$ cat config.mk
export PLATFORM = ihp-sg13g2
export DESIGN_NAME = ddr_rw_arbiter
export DESIGN_NICKNAME = d
export VERILOG_FILES = /design/src/rtl/ddr_rw_arbiter_pkg.sv /design/src/rtl/ddr_rw_arbiter_wr_skid_buf.sv /design/src/rtl/ddr_rw_arbiter.sv
export SDC_FILE = /design/constraint.sdc
export NUM_CORES = 1
export LEC_CHECK = 0
export ABC_AREA = 1
export BUFFER_PORTS_ARGS = -buffer_cell sg13g2_buf_4
export CAP_MARGIN = 20
export CORE_MARGIN = 20
export CORE_UTILIZATION = 46
export DETAILED_ROUTE_END_ITERATION = 12
export PLACE_DENSITY = 0.79
export SKIP_CTS_REPAIR_TIMING = 1
export SLEW_MARGIN = 20
export SYNTH_ARGS = -nofsm -noshare
export SYNTH_HDL_FRONTEND = slang
export SYNTH_SLANG_ARGS = --single-unit
$ cat constraint.sdc
create_clock -name clk -period 7.7 [get_ports clk]
set_input_delay 1.925 -clock clk [delete_from_list [all_inputs] [get_ports clk]]
set_output_delay 1.925 -clock clk [all_outputs]
set_load 0.03 [all_outputs]
$ cat src/rtl/ddr_rw_arbiter_pkg.sv
// ddr_rw_arbiter_pkg: shared FSM state and grant encodings for the DDR read/write arbiter
package ddr_rw_arbiter_pkg;
  typedef enum logic [2:0] {IDLE, AW, W, AR, R} state_t;
  typedef enum logic {GRANT_WR, GRANT_RD} grant_t;
endpackage

$ cat src/rtl/ddr_rw_arbiter_wr_skid_buf.sv
// ddr_rw_arbiter_wr_skid_buf: 2-entry buffer absorbing the 1-cycle write-FIFO read latency against wready
module ddr_rw_arbiter_wr_skid_buf #(
  parameter int DATA_WIDTH = 128
) (
  input  logic                  clk,
  input  logic                  rst,
  input  logic                  push,
  input  logic [DATA_WIDTH-1:0] din,
  input  logic                  pop,
  output logic                  valid,
  output logic [DATA_WIDTH-1:0] dout,
  output logic [1:0]            occ
);
  logic [DATA_WIDTH-1:0] e0, e1;
  assign valid = occ != 2'd0;
  assign dout = e0;
  always_ff @(posedge clk or posedge rst)
    if (rst) begin
      occ <= '0;
      e0 <= '0;
      e1 <= '0;
    end else begin
      occ <= occ + 2'(push) - 2'(pop);
      if (pop) e0 <= (occ == 2'd2) ? e1 : din;
      else if (push && occ == 2'd0) e0 <= din;
      if (push && (occ == 2'd2 || (occ == 2'd1 && !pop))) e1 <= din;
    end
endmodule

$ cat src/rtl/ddr_rw_arbiter.sv
// ddr_rw_arbiter: grants one AXI port to whole write or read bursts over a DDR ring buffer
module ddr_rw_arbiter
  import ddr_rw_arbiter_pkg::*;
#(
  parameter int ADDR_WIDTH = 28,
  parameter int DATA_WIDTH = 128,
  parameter int BURST_LEN = 16,
  parameter int LEVEL_WIDTH = 11,
  parameter int RFIFO_DEPTH = 1024,
  parameter logic [ADDR_WIDTH-1:0] ADDR_BASE = '0,
  parameter logic [ADDR_WIDTH-1:0] ADDR_END = 28'h0100000
) (
  input  logic                   clk,
  input  logic                   rst,
  input  logic                   init_done,
  input  logic                   rd_req_en,
  input  logic [LEVEL_WIDTH-1:0] wfifo_level,
  output logic                   wfifo_rd_en,
  input  logic [DATA_WIDTH-1:0]  wfifo_rd_data,
  input  logic [LEVEL_WIDTH-1:0] rfifo_level,
  output logic                   rfifo_wr_en,
  output logic [DATA_WIDTH-1:0]  rfifo_wr_data,
  output logic [ADDR_WIDTH-1:0]  axi_awaddr,
  output logic [7:0]             axi_awlen,
  output logic                   axi_awvalid,
  input  logic                   axi_awready,
  output logic [DATA_WIDTH-1:0]  axi_wdata,
  output logic                   axi_wlast,
  output logic                   axi_wvalid,
  input  logic                   axi_wready,
  output logic [ADDR_WIDTH-1:0]  axi_araddr,
  output logic [7:0]             axi_arlen,
  output logic                   axi_arvalid,
  input  logic                   axi_arready,
  input  logic [DATA_WIDTH-1:0]  axi_rdata,
  input  logic                   axi_rlast,
  input  logic                   axi_rvalid,
  output logic                   axi_rready,
  output logic                   busy,
  output logic                   beat_err
);
  localparam int BURST_BYTES = BURST_LEN * DATA_WIDTH / 8;
  localparam logic [ADDR_WIDTH-1:0] A_STEP = ADDR_WIDTH'(BURST_BYTES);
  localparam int RING_BURSTS = int'((ADDR_END - ADDR_BASE) / A_STEP);
  localparam int FW = $clog2(RING_BURSTS + 1);
  localparam int BW = $clog2(BURST_LEN) + 1;
  localparam logic [FW-1:0] FILL_MAX = FW'(RING_BURSTS);
  localparam logic [BW-1:0] B_LAST = BW'(BURST_LEN - 1);
  localparam logic [BW-1:0] B_LEN = BW'(BURST_LEN);
  localparam logic [LEVEL_WIDTH-1:0] LV_BURST = LEVEL_WIDTH'(BURST_LEN);
  localparam logic [LEVEL_WIDTH-1:0] LV_RMAX = LEVEL_WIDTH'(RFIFO_DEPTH - BURST_LEN);
  state_t state, state_nx;
  grant_t last_grant;
  logic [FW-1:0] fill;
  logic [BW-1:0] popped, wbeat, rbeat;
  logic inflight, sk_valid, wr_ok, rd_ok, w_pop, w_done, r_done;
  logic [1:0] occ;
  function automatic logic [ADDR_WIDTH-1:0] nxt(input logic [ADDR_WIDTH-1:0] a);
    nxt = (a + A_STEP == ADDR_END) ? ADDR_BASE : a + A_STEP;
  endfunction
  ddr_rw_arbiter_wr_skid_buf #(.DATA_WIDTH(DATA_WIDTH)) u_skid (
    .clk(clk), .rst(rst), .push(inflight), .din(wfifo_rd_data), .pop(w_pop),
    .valid(sk_valid), .dout(axi_wdata), .occ(occ)
  );
  assign axi_awlen = 8'(BURST_LEN - 1);
  assign axi_arlen = 8'(BURST_LEN - 1);
  always_comb begin
    wr_ok = init_done && wfifo_level >= LV_BURST && fill < FILL_MAX;
    rd_ok = init_done && rd_req_en && fill != '0 && rfifo_level <= LV_RMAX;
    busy = state != IDLE;
    axi_awvalid = state == AW;
    axi_wvalid = state == W && sk_valid;
    axi_wlast = wbeat == B_LAST;
    w_pop = axi_wvalid && axi_wready;
    w_done = w_pop && axi_wlast;
    axi_arvalid = state == AR;
    axi_rready = state == R;
    rfifo_wr_en = axi_rready && axi_rvalid;
    rfifo_wr_data = axi_rdata;
    r_done = rfifo_wr_en && axi_rlast;
    // counting this cycle's pop keeps a steady 1 beat/clk with only 2 entries
    wfifo_rd_en = (state == AW || state == W) && popped < B_LEN &&
                  ({1'b0, occ} + {2'b0, inflight} - {2'b0, w_pop}) < 3'd2;
    state_nx = state;
    case (state)
      IDLE: state_nx = (wr_ok && (!rd_ok || last_grant == GRANT_RD)) ? AW : rd_ok ? AR : IDLE;
      AW: state_nx = axi_awready ? W : AW;
      W: state_nx = w_done ? IDLE : W;
      AR: state_nx = axi_arready ? R : AR;
      R: state_nx = r_done ? IDLE : R;
      default: state_nx = IDLE;
    endcase
  end
  always_ff @(posedge clk or posedge rst)
    if (rst) begin
      state <= IDLE;
      last_grant <= GRANT_RD;
      fill <= '0;
      axi_awaddr <= ADDR_BASE;
      axi_araddr <= ADDR_BASE;
      popped <= '0;
      wbeat <= '0;
      rbeat <= '0;
      inflight <= 1'b0;
      beat_err <= 1'b0;
    end else begin
      state <= state_nx;
      inflight <= wfifo_rd_en;
      popped <= busy ? popped + BW'(wfifo_rd_en) : '0;
      wbeat <= busy ? wbeat + BW'(w_pop) : '0;
      rbeat <= busy ? rbeat + BW'(rfifo_wr_en) : '0;
      if (!busy && state_nx != IDLE) last_grant <= (state_nx == AW) ? GRANT_WR : GRANT_RD;
      if (w_done) axi_awaddr <= nxt(axi_awaddr);
      if (r_done) axi_araddr <= nxt(axi_araddr);
      if (w_done) fill <= fill + FW'(1);
      else if (r_done) fill <= fill - FW'(1);
      if (rfifo_wr_en && (axi_rlast != (rbeat == B_LAST))) beat_err <= 1'b1;
    end
endmodule

# Word level (Yosys, flattened, before mapping)
# Cells that the tools add are included.
# word_totals
reg_bits,348
in_bits,287
output_inout_bits,337
elab_cells,91
# classes
n_addsub,11
magnitude_cmp,5
n_eq_ne,12
muxes,18
reduce_logical,32
# op_table
operator,count
128-bit 2-to-1 mux,3
28-bit by 9-bit adder with 28-bit output (second input constant),2
28-bit by 21-bit == test with 1-bit output (second input constant),2
28-bit 2-to-1 mux,2
13-bit 2-to-1 mux,2
1-bit logical AND,18
5-bit by 1-bit adder with 5-bit output,3
5-bit 2-to-1 mux,3
3-bit one-hot mux with 5 select lines,1
13-bit by 1-bit adder with 13-bit output (second input constant),1
13-bit < comparator (second input constant),1
13-bit nonzero test,1
13-bit by 1-bit subtractor with 13-bit output (second input constant),1
11-bit by 5-bit greater-or-equal comparator with 1-bit output (second input constant),1
11-bit by 10-bit <= comparator with 1-bit output (second input constant),1
5-bit by 4-bit == test with 1-bit output (second input constant),2
2-bit 2-to-1 mux,4
3-bit by 1-bit == test with 1-bit output (second input constant),2
3-bit by 2-bit == test with 1-bit output (second input constant),2
3-bit 2-to-1 mux,2
2-bit nonzero test,3
3-bit nonzero test,2
5-bit < comparator (second input constant),1
2-bit by 1-bit adder with 3-bit output,1
13 further kinds,17

# Depth between registers and ports, before layout
# Gate-level depths: netlist of the first run.
# logic_depth
ltp_word,10
depth_mapped,17
mapped_depth_nobuf,16

# By module
# Synthesis of the first run repeated with hierarchy kept, for this count alone.
# hier_totals
hier_cells,2151
hier_area_um2,32025.9
# modules_own_cells
mod,instances,cells_per_inst,area_per_inst_um2,seq_area_each_um2
ddr_rw_arbiter_wr_skid_buf,1,1518,23623.5,12639.1
ddr_rw_arbiter,1,633,8402.4,3625.2

# Least setup slack after synthesis of the first run
# OpenSTA, ideal clock, no wires.
# synth_timing
kind,input to output
start,in axi_wready
end,out wfifo_rd_en
arrival_time_ps,2650
required_time_ps,5775
path_slack_ps,3125
stages,8
path_buffers,0
cell_sequence,inv_1 -> nor3_2 -> inv_2 -> nor2_2 -> inv_2 -> nand2_1 -> o21ai_1 -> nor3_2
# synth_between
elab_chain_len,4
# synth_lines
element,line,source
"start, declared",ddr_rw_arbiter.sv:30,"input logic axi_wready,"
1-bit logical AND,ddr_rw_arbiter.sv:74,w_pop = axi_wvalid && axi_wready;
3-bit by 1-bit subtractor with 3-bit output,ddr_rw_arbiter.sv:83,"({1'b0, occ} + {2'b0, inflight} - {2'b0, w_pop}) < 3'd2;"
3-bit by 2-bit < comparator with 1-bit output,ddr_rw_arbiter.sv:83,
1-bit logical AND,ddr_rw_arbiter.sv:82,wfifo_rd_en = (state == AW || state == W) && popped < B_LEN &&
"end, declared",ddr_rw_arbiter.sv:18,"output logic wfifo_rd_en,"
# Every way passes these cells.

# Worst setup path in the final report of the first run
# Same ends and word-level chain as after synthesis.

==> results of run 1 <==
[placed cells by master (no fill, tap or decap), types with 2 or more instances in the layout]
cell type | Yosys | routed
sg13g2_dfrbpq_1 | 332 | 332
sg13g2_buf_4 | 2 | 331
sg13g2_nand2_1 | 182 | 182
sg13g2_buf_1 | 234 | 162
sg13g2_o21ai_1 | 158 | 158
sg13g2_a22oi_1 | 129 | 129
sg13g2_mux2_1 | 128 | 128
sg13g2_inv_1 | 71 | 70
sg13g2_nor2_1 | 50 | 50
sg13g2_buf_16 | 0 | 48
sg13g2_a21oi_1 | 33 | 33
sg13g2_xnor2_1 | 31 | 31
sg13g2_nor3_1 | 25 | 25
sg13g2_tielo | 1 | 24
sg13g2_nand3_1 | 16 | 16
sg13g2_nor2b_1 | 11 | 11
sg13g2_nand2b_1 | 10 | 10
sg13g2_nor4_1 | 10 | 10
sg13g2_buf_8 | 0 | 9
sg13g2_xor2_1 | 8 | 8
sg13g2_nand4_1 | 8 | 8
sg13g2_tiehi | 1 | 8
sg13g2_and2_1 | 5 | 5
sg13g2_inv_2 | 4 | 5
sg13g2_nand2_2 | 4 | 4
sg13g2_a21o_1 | 4 | 4
sg13g2_nor2_2 | 3 | 3
sg13g2_nor2b_2 | 3 | 3
sg13g2_nor3_2 | 2 | 2
sg13g2_or4_1 | 2 | 2
[worst max-delay path, cell delays in order]
cell,delay (ps)
sg13g2_buf_4,70
sg13g2_inv_1,40
sg13g2_nor3_2,220
sg13g2_inv_2,80
sg13g2_nor2_2,150
sg13g2_buf_1,220
sg13g2_buf_1,210
sg13g2_inv_2,100
sg13g2_nand2_1,70
sg13g2_o21ai_1,90
sg13g2_nor3_2,160
sg13g2_buf_4,170
[power breakdown]
group | internal, W | switching (W)
clock network | 0.000987 | 0.000501
logic | 0.000835 | 0.000988
registers | 0.00333 | 0.000294
[area by class of cell]
type                    count  area, um2
repair buffers            493       5980
inverters                  75      417.3
tie cells                  32      232.2
clock inverters             1      10.89
fillers                  2751      23820
clock buffers              57       2390
flip-flops and latches    332      16260
multi-input cells         829       8840
[per-layer routing]
metal	GRT usage (%)	up-vias	part of all wire, %
Metal5	0	-	0
Metal4	0.5403	0	2.4
Metal3	16.08	258	46
Metal2	23.26	5607	51
Metal1	-	5842	-
[logic make-up (layout without fill, tap and decap cells)]
family	after synthesis	count (layout)	synth area share (%)
other cells	2	32	0.05318
mux	128	128	8.509
flops	332	332	59.59
xor+xnor	39	39	2.074
buf+inv	315	626	7.984
simple gates	337	337	10.07
compound gates	325	325	11.72
[stage by stage]
step	power (W)	hold WS, ps	setup WS, ps
after global routing	0.007199	317.7	2044
after floorplan	0.004711	271.2	2744
final	0.006938	287.8	2278
after detailed placement	0.005450	281.9	2235
after CTS	0.006958	292.7	2221
after global placement	0.005373	276.3	2343
[registers in the layout (all words and copies together), names as in the netlist]
signal       flops
last_grant       1
axi_araddr      20
inflight         1
axi_awaddr      20
fill            13
popped           5
u_skid.dout    128
u_skid.occ       2
wbeat            5
u_skid.e1      128
rbeat            5
state            3
beat_err         1
[worst max-delay path by stage]
| stage | from | endpoint | slack, ps | depth (start not counted) |
|---|---|---|---|---|
| final | axi_wready | wfifo_rd_en | 2280 | 12 |
| after global routing | axi_wready | wfifo_rd_en | 2040 | 12 |
| after global placement | axi_wready | wfifo_rd_en | 2340 | 12 |
| after detailed placement | axi_wready | wfifo_rd_en | 2230 | 12 |
| after CTS | axi_wready | wfifo_rd_en | 2220 | 12 |
| after floorplan | rst | axi_araddr[10]$_DFFE_PP0P_ | 2740 | 1 |
==> metrics.yaml, run 1 <==
run_status: "completed"
dp_cells: 1761
syn-mean-instance-area_um2: 18.47
clock_tree_from_tritoncts: "built"
place.port_buffers: 331
detail_route.wirelength_um: 61630
cts_buffers: 51
crit_required_ps: 5780
setup.worst_path.start_class: "primary input"
cts_htree_levels: 3
post_synth_num_cell_types: 36
timing.hold.worst_path_depth: 1
drc: 0
hold_path.startpoint: "beat_err$_DFFE_PP0P_"
clock.fmax_mhz: 184.4
report.final.hold_viol_count: 0
synth.yosys.warnings: 1
boundaryPins: 624
timing.slew.headroom_pct: 73.39
number_of_max_fanout_violations_in_the_final_report: 0
worst_ep_arrival_time_ps: 3500
report.final.setup_viol: 0
synth_largest_area_cell: "sg13g2_dfrbpq_1"
route.vias.total: 11707
post-route-period-util_pct: 70.42
timing.reg2reg.setup_slack_ps: 5010
drt_antenna_net_count: 0
layout-drive-gt1-share_pct: 22.43
fin_skew_ps: 8.755
syn2layout_area_growth_pct: 25.04
metal3RoutedLength_um: 28610
worst-r2r-cell-count: 10
critical_path_class: "primary input to output port"
antenna_found_initial: 0
synth-seq-cells: 332
rsz0062_at_grt: "no"
core_mm2: 0.05795
portion_of_the_post_synthesis_area_used_by_sequential_elements_pct: 59.59
clock-root-buffer: "sg13g2_buf_8"
cap_violations: 0
hpwl_um: 49240
cts.clk_slew.worst_paths_ps: 30
cp-end-kind: "output port"
drt_pass1_iterations: 4
fin_area_mm2: 0.03413
post-synth-top-area-fraction_pct: 59.59
place_area_mm2: 0.03173
n_tap_cell: 0
finalCoreUtilization_pct: 58.90
routed-wl-metal4_um: 1482
area_enclosed_by_the_die_boundary_mm2: 0.08043
regToRegEndpoint: "u_skid.e1[84]$_DFFE_PP0P_"
worst_skew_pair.late_latency_ps: 320
yosys-top-cells-area: "sg13g2_dfrbpq_1 60%, sg13g2_mux2_1 8.5%, sg13g2_buf_1 6.2%"
metal2_length_um: 31540
postSynthCellCount: 1478
worstReg2RegStart: "state[2]$_DFF_PP0_"
grt_first_pass_wirelength_um: 93310
finalWorstPathRequiredPeriod_ps: 5422
synth_area_mm2: 0.02730
leakagePower_nw: 1800
clock_sinks: 332
nets: 2101
worst-slew-pin-transition_ps: 667.3
antenna_cells_inserted: 0
grt_usage_pct: 9.774
holdCritPathClass: "flop to flop"
power.density_cell_area_mw_per_mm2: 203.3
global_route.overflow_total: 0
hold-path-endpoint: "beat_err$_DFFE_PP0P_"
placement_rows: 63
post_layout_nonfiller_instances: 1819
ys_dominant_reg_cell: "sg13g2_dfrbpq_1"
globalplace.congestion: 0.6033
start_util_pct: 47.10
crit_path_max_fanout: 8
via_count_of_the_first_global_routing_pass: 12465
post_detailed_route_via_to_cell_ratio: 6.436
wire_per_inst_um: 33.88
yosys-top-cells-count: "332 x sg13g2_dfrbpq_1, 234 x sg13g2_buf_1, 182 x sg13g2_nand2_1"
die_w_um: 283.6
slew_violations: 0
dieHeight_um: 283.6
worst_ir_drop_vdd_v: 0.001850
grt_start_max_net_pins: 9
clock_tree.buffer_depth: 3
setup-tns-final_ps: 0
detail_route.iter0.violations: 589
post-synth-top-count-cell: "sg13g2_dfrbpq_1"
Note: power is estimated with default switching activity, not from simulation.
==> run 2, diff against run 1 <==
- clock period: 7.7 -> 4.9 ns (I/O delays scaled with it)
==> metrics.yaml, run 2 (synthesis results as in run 1) <==
run_status: "completed"
timing.slew.headroom_pct: 77.88  # +4.5 points
global_route.overflow_total: 0  # unchanged
setup_slack_ps: 1149  # -1129 ps
clock.fmax_mhz: 266.6
worst_skew_pair.late_latency_ps: 330  # about the same
detail_route.iter0.violations: 662  # +12%
setup-tns-final_ps: 0  # unchanged
number_of_max_fanout_violations_in_the_final_report: 0  # unchanged
power.density_cell_area_mw_per_mm2: 319.2  # +57%
slew_violations: 0  # unchanged
critical_path_class: "primary input to output port"
core_mm2: 0.05795  # unchanged
antenna_cells_inserted: 0  # unchanged
p_sw_w: 0.002802  # +57%
nets: 2103  # +0.095%
wire_per_inst_um: 33.89  # about the same
worst-slew-pin-transition_ps: 554.6  # -112.7 ps
dieHeight_um: 283.6  # unchanged
power_frac_comb_pct: 26.3  # about the same
grt_first_pass_wirelength_um: 92710  # -0.64%
power.internal_w: 0.008097  # +57%
leakagePower_nw: 1796  # -0.20%
cts.clk_slew.worst_paths_ps: 30  # about the same
cap_violations: 0  # unchanged
layout-drive-gt1-share_pct: 22.46  # +0.030 points
die_w_um: 283.6  # unchanged
end_point_of_the_critical_path: "wfifo_rd_en"
report.final.setup_viol: 0  # unchanged
regToRegEndpoint: "u_skid.dout[69]$_DFFE_PP0P_"
worstReg2RegStart: "state[2]$_DFF_PP0_"
place_area_mm2: 0.03175  # about the same
drt_pass1_iterations: 5  # +1
rsz0062_at_grt: "no"
place.port_buffers: 331  # unchanged
mostFrequentLayoutCells: "332 x sg13g2_dfrbpq_1, 331 x sg13g2_buf_4, 182 x sg13g2_nand2_1"
finalWorstPathRequiredPeriod_ps: 3751
crit_path_max_fanout: 8  # unchanged
clock-root-buffer: "sg13g2_buf_8"
clock_sinks: 332  # unchanged
post-route-period-util_pct: 76.56
seqPwrFrac_pct: 52.2  # about the same
n_tap_cell: 0  # unchanged
holdCritPathClass: "flop to flop"
grt_start_max_net_pins: 9  # unchanged
setup.worst_path.start_class: "primary input"
boundaryPins: 624  # unchanged
area_enclosed_by_the_die_boundary_mm2: 0.08043  # unchanged
timing.reg2reg.setup_slack_ps: 2290  # -2720 ps
clock_tree.buffer_depth: 3  # unchanged
clock_power_share_pct: 21.5  # about the same
drt_antenna_net_count: 0  # unchanged
hpwl_um: 49200  # about the same
totalPowerFinal_w: 0.01090  # +57%
placement_rows: 63  # unchanged
finalCoreUtilization_pct: 58.93  # about the same
cts_buffers: 51  # unchanged
fin_area_mm2: 0.03415  # about the same
via_count_of_the_first_global_routing_pass: 12438  # -0.22%
drc: 0  # unchanged
start_util_pct: 47.10  # unchanged
syn2layout_area_growth_pct: 25.10  # about the same
cp-end-kind: "output port"
crit_required_ps: 3670  # -2110 ps
route.vias.total: 11724  # +0.15%
post_detailed_route_via_to_cell_ratio: 6.438  # about the same
report.final.hold_viol_count: 0  # unchanged
grt_usage_pct: 9.787  # +0.013 points
cts_htree_levels: 3  # unchanged
globalplace.congestion: 0.6032  # about the same
antenna_found_initial: 0  # unchanged
detail_route.wirelength_um: 61710  # +0.13%
worst_ir_drop_vdd_v: 0.004102  # +120%
worst_ep_arrival_time_ps: 2530  # -970 ps
layout_commonest_cell: "sg13g2_dfrbpq_1"
pre_cts_slack_ps: 1159  # -1076 ps
worst-r2r-cell-count: 17  # +7
fraction_of_power_spent_switching_nets_pct: 25.71  # about the same
cp-startpoint: "axi_wready"
clock_tree_from_tritoncts: "built"
fin_skew_ps: 20.85  # +12.09 ps
[run 2: routing by layer]
layer | track usage [%] | wire (um) | up-vias | part of all wire (%)
Metal1 | - | - | 5847 | -
Metal2 | 23.13 | 31270 | 5619 | 51
Metal3 | 16.32 | 28820 | 256 | 47
Metal4 | 0.4173 | 1611 | 2 | 2.6
Metal5 | 0 | 12 | - | 0.019
[run 2: per-stage QoR]
step | hold slack [ps] | cells
after floorplan | 271.2 | 1508
after global placement | 276.8 | 1763
after detailed placement | 277.3 | 1763
after CTS | 285.2 | 1821
after global routing | 306.3 | 1821
final | 285.9 | 1821
[run 2: how the worst min path moves through the flow]
stage / from / to / slack (ps) / cells past startpoint
3_5_place_dp: popped[4]$_DFF_PP0_ / inflight$_DFF_PP0_ / 280 / 1
2_1_floorplan: inflight$_DFF_PP0_ / u_skid.occ[0]$_DFF_PP0_ / 270 / 1
6_report: beat_err$_DFFE_PP0P_ / beat_err$_DFFE_PP0P_ / 290 / 1
5_1_grt: beat_err$_DFFE_PP0P_ / beat_err$_DFFE_PP0P_ / 310 / 1
3_3_place_gp: popped[4]$_DFF_PP0_ / inflight$_DFF_PP0_ / 280 / 1
4_1_cts: beat_err$_DFFE_PP0P_ / beat_err$_DFFE_PP0P_ / 290 / 1
[run 2: final cells by class]
type	count	area (um2)
timing repair buffer	495	5997
multi-input combinational	829	8840
clock buffer	57	2390
fill	2793	23800
tie	32	232.2
inverter	75	417.3
clock inverter	1	10.89
sequential	332	16260
[run 2: worst max-delay path: stages]
cell,delay (ps)
sg13g2_buf_4,60
sg13g2_inv_1,40
sg13g2_nor3_2,210
sg13g2_inv_2,80
sg13g2_nor2_2,140
sg13g2_buf_1,230
sg13g2_inv_2,60
sg13g2_nand2_1,50
sg13g2_o21ai_1,90
sg13g2_nor3_2,160
sg13g2_buf_4,170
[run 2: power groups by stage]
stage	clock network (W)	logic [W]	registers, W
floorplan	0	0.00135	0.00605
global placement	0	0.00277	0.00567
detailed placement	0	0.00285	0.00571
CTS	0.00237	0.00288	0.00569
global route	0.00246	0.00309	0.00576
finish	0.00235	0.00286	0.00569
==> run 3, diff against run 2 <==
- clock period: 4.9 -> 3.3 ns (I/O delays scaled with it)
==> metrics.yaml, run 3 (synthesis results as in run 1) <==
routed-wl-metal4_um: 1495  # -7.2%
crit_family: "simple AND/OR/NAND/NOR gates"
cp_slowest_stage_delay_ps: 230  # about the same
critical-path-slowest-cell: "sg13g2_nor3_2"
nets: 2114  # +0.52%
n_tap_cell: 0  # unchanged
drc: 0  # unchanged
detail_route.iter0.violations: 587  # -11%
post_detailed_route_via_to_cell_ratio: 6.361  # -1.2%
setup-tns-final_ps: 0  # unchanged
grt_first_pass_wirelength_um: 92790  # about the same
finalWorstPathRequiredPeriod_ps: 2742
nFillCells: 2798  # +0.18%
place_area_mm2: 0.03195  # +0.63%
placement_rows: 63  # unchanged
crit_required_ps: 2470  # -1200 ps
cts_buffers: 51  # unchanged
layout_commonest_cell: "sg13g2_buf_4"
clock-root-buffer: "sg13g2_buf_8"
worst_skew_pair.late_latency_ps: 320  # about the same
total_area_of_sequential_cells_mm2: 0.01626  # unchanged
cp-end-kind: "output port"
cts.clk_slew.worst_paths_ps: 30  # about the same
fin_skew_ps: 7.228  # -13.62 ps
syn2layout_area_growth_pct: 25.84
timing.critical_path.buf_inv: 5  # -1
grt_usage_pct: 9.811  # +0.024 points
timing.slew.headroom_pct: 78.72  # +0.84 points
totalPowerFinal_w: 0.01630  # +49%
metal3RoutedLength_um: 29160  # +1.2%
dieHeight_um: 283.6  # unchanged
via_count_of_the_first_global_routing_pass: 12409  # -0.23%
cap_violations: 0  # unchanged
run_status: "completed"
worst_ir_drop_vdd_v: 0.005337  # +30%
place.port_buffers: 331  # unchanged
start_util_pct: 47.10  # unchanged
clock.fmax_mhz: 364.8
global_route.overflow_total: 0  # unchanged
drt_pass1_iterations: 5  # unchanged
wire_per_inst_um: 33.93  # +0.11%
critical_path_class: "primary input to output port"
boundaryPins: 624  # unchanged
setup_slack_ps: 558.4  # -590.1 ps
mostFrequentLayoutCells: "333 x sg13g2_buf_4, 332 x sg13g2_dfrbpq_1, 182 x sg13g2_nand2_1"
fin_area_mm2: 0.03435  # +0.59%
grt_start_max_net_pins: 9  # unchanged
post-route-period-util_pct: 83.08
setup.worst_path.start_class: "primary input"
report.final.setup_viol: 0  # unchanged
holdCritPathClass: "flop to flop"
multi_input_logic_area_mm2: 0.008840  # unchanged
globalplace.congestion: 0.6087  # +0.91%
layout-drive-gt1-share_pct: 23.36  # +0.90 points
clock_tree.buffer_depth: 3  # unchanged
core_mm2: 0.05795  # unchanged
pre_cts_slack_ps: 541.4  # -617.6 ps
route.vias.total: 11653  # -0.61%
antenna_found_initial: 0  # unchanged
worst_ep_arrival_time_ps: 1920  # -610 ps
finalCoreUtilization_pct: 59.27  # +0.35 points
worst-slew-pin-transition_ps: 533.5  # -21.06 ps
crit_path_max_fanout: 7  # -1
number_of_max_fanout_violations_in_the_final_report: 0  # unchanged
drt_antenna_net_count: 0  # unchanged
power.density_cell_area_mw_per_mm2: 474.4  # +49%
slew_violations: 0  # unchanged
clock_tree_from_tritoncts: "built"
hpwl_um: 49310  # +0.21%
area_enclosed_by_the_die_boundary_mm2: 0.08043  # unchanged
metal2_length_um: 31500  # +0.73%
antenna_cells_inserted: 0  # unchanged
detail_route.wirelength_um: 62150  # +0.71%
leakagePower_nw: 1783  # -0.76%
timing.critical_path.cells: "buf_4 -> inv_1 -> nor3_2 -> inv_2 -> nor2_2 -> inv_2 -> nand2_1 -> o21ai_1 -> nor3_2 -> buf_4"
cts_htree_levels: 3  # unchanged
rsz0062_at_grt: "no"
die_w_um: 283.6  # unchanged
clock_sinks: 332  # unchanged
report.final.hold_viol_count: 0  # unchanged
==> run 3: cell count changes in the layout (fill, tap and decap cells not counted) <==
cell          previous run  this run
sg13g2_buf_1           163       155
sg13g2_buf_2             1        13
sg13g2_buf_4           331       333
sg13g2_buf_8             9        14
sg13g2_inv_2             5         4
sg13g2_inv_4             1         2
==> run 3: path summary, 6_finish.rpt <==
kind                                      from                           to  slack, ps  depth (start not counted)
max reg2reg                 state[2]$_DFF_PP0_   axi_awaddr[23]$_DFFE_PP0P_       1130                         11
min                        popped[4]$_DFF_PP0_           inflight$_DFF_PP0_        290                          1
max                                 axi_wready                  wfifo_rd_en        560                         10
max in group asynchronous                  rst  u_skid.dout[12]$_DFFE_PP0P_       1730                          6
min in group asynchronous                  rst    u_skid.e1[70]$_DFFE_PP0P_        860                          3
min reg2reg                popped[4]$_DFF_PP0_           inflight$_DFF_PP0_        290                          1
==> run 3: worst reg2reg max path, stage delays in order (launching register included) <==
cell             delay (ps)
sg13g2_dfrbpq_1         210
sg13g2_nor2_2            70
sg13g2_nand2_2          100
sg13g2_nor3_2           240
sg13g2_nand2_1          310
sg13g2_buf_1            210
sg13g2_inv_1            150
sg13g2_buf_1            220
sg13g2_nand2_1          110
sg13g2_nor2_1           160
sg13g2_nand3_1          150
sg13g2_xnor2_1          120
==> run 3: report_power, final <==
part	switching (W)	internal, W
clock	0.00119	0.00230
sequential	0.000690	0.00777
combinational	0.00233	0.00201
total	0.00421	0.0121
==> run 3: cell type report <==
| class | instances | share of cell area (%) |
|---|---|---|
| Tie cell | 32 | 0.6761 |
| Clock inverter | 1 | 0.03169 |
| Sequential cell | 332 | 47.35 |
| Clock buffer | 57 | 6.956 |
| Multi-Input combinational cell | 829 | 25.73 |
| Inverter | 75 | 1.225 |
| Timing Repair Buffer | 506 | 18.03 |
==> run 3: routing by layer <==
layer	vias up	global-route usage, %	share of wire [%]
Metal2	5525	23.22	51
Metal5	-	0	0
Metal1	5865	-	-
Metal3	263	16.35	47
Metal4	0	0.4012	2.4
==> run 3: per-stage QoR <==
step                      hold slack [ps]  std cells
after floorplan                     271.2       1508
after global placement              271.9       1774
after detailed placement            280.9       1774
after CTS                           292.6       1832
after global routing                304.6       1832
final                               289.8       1832
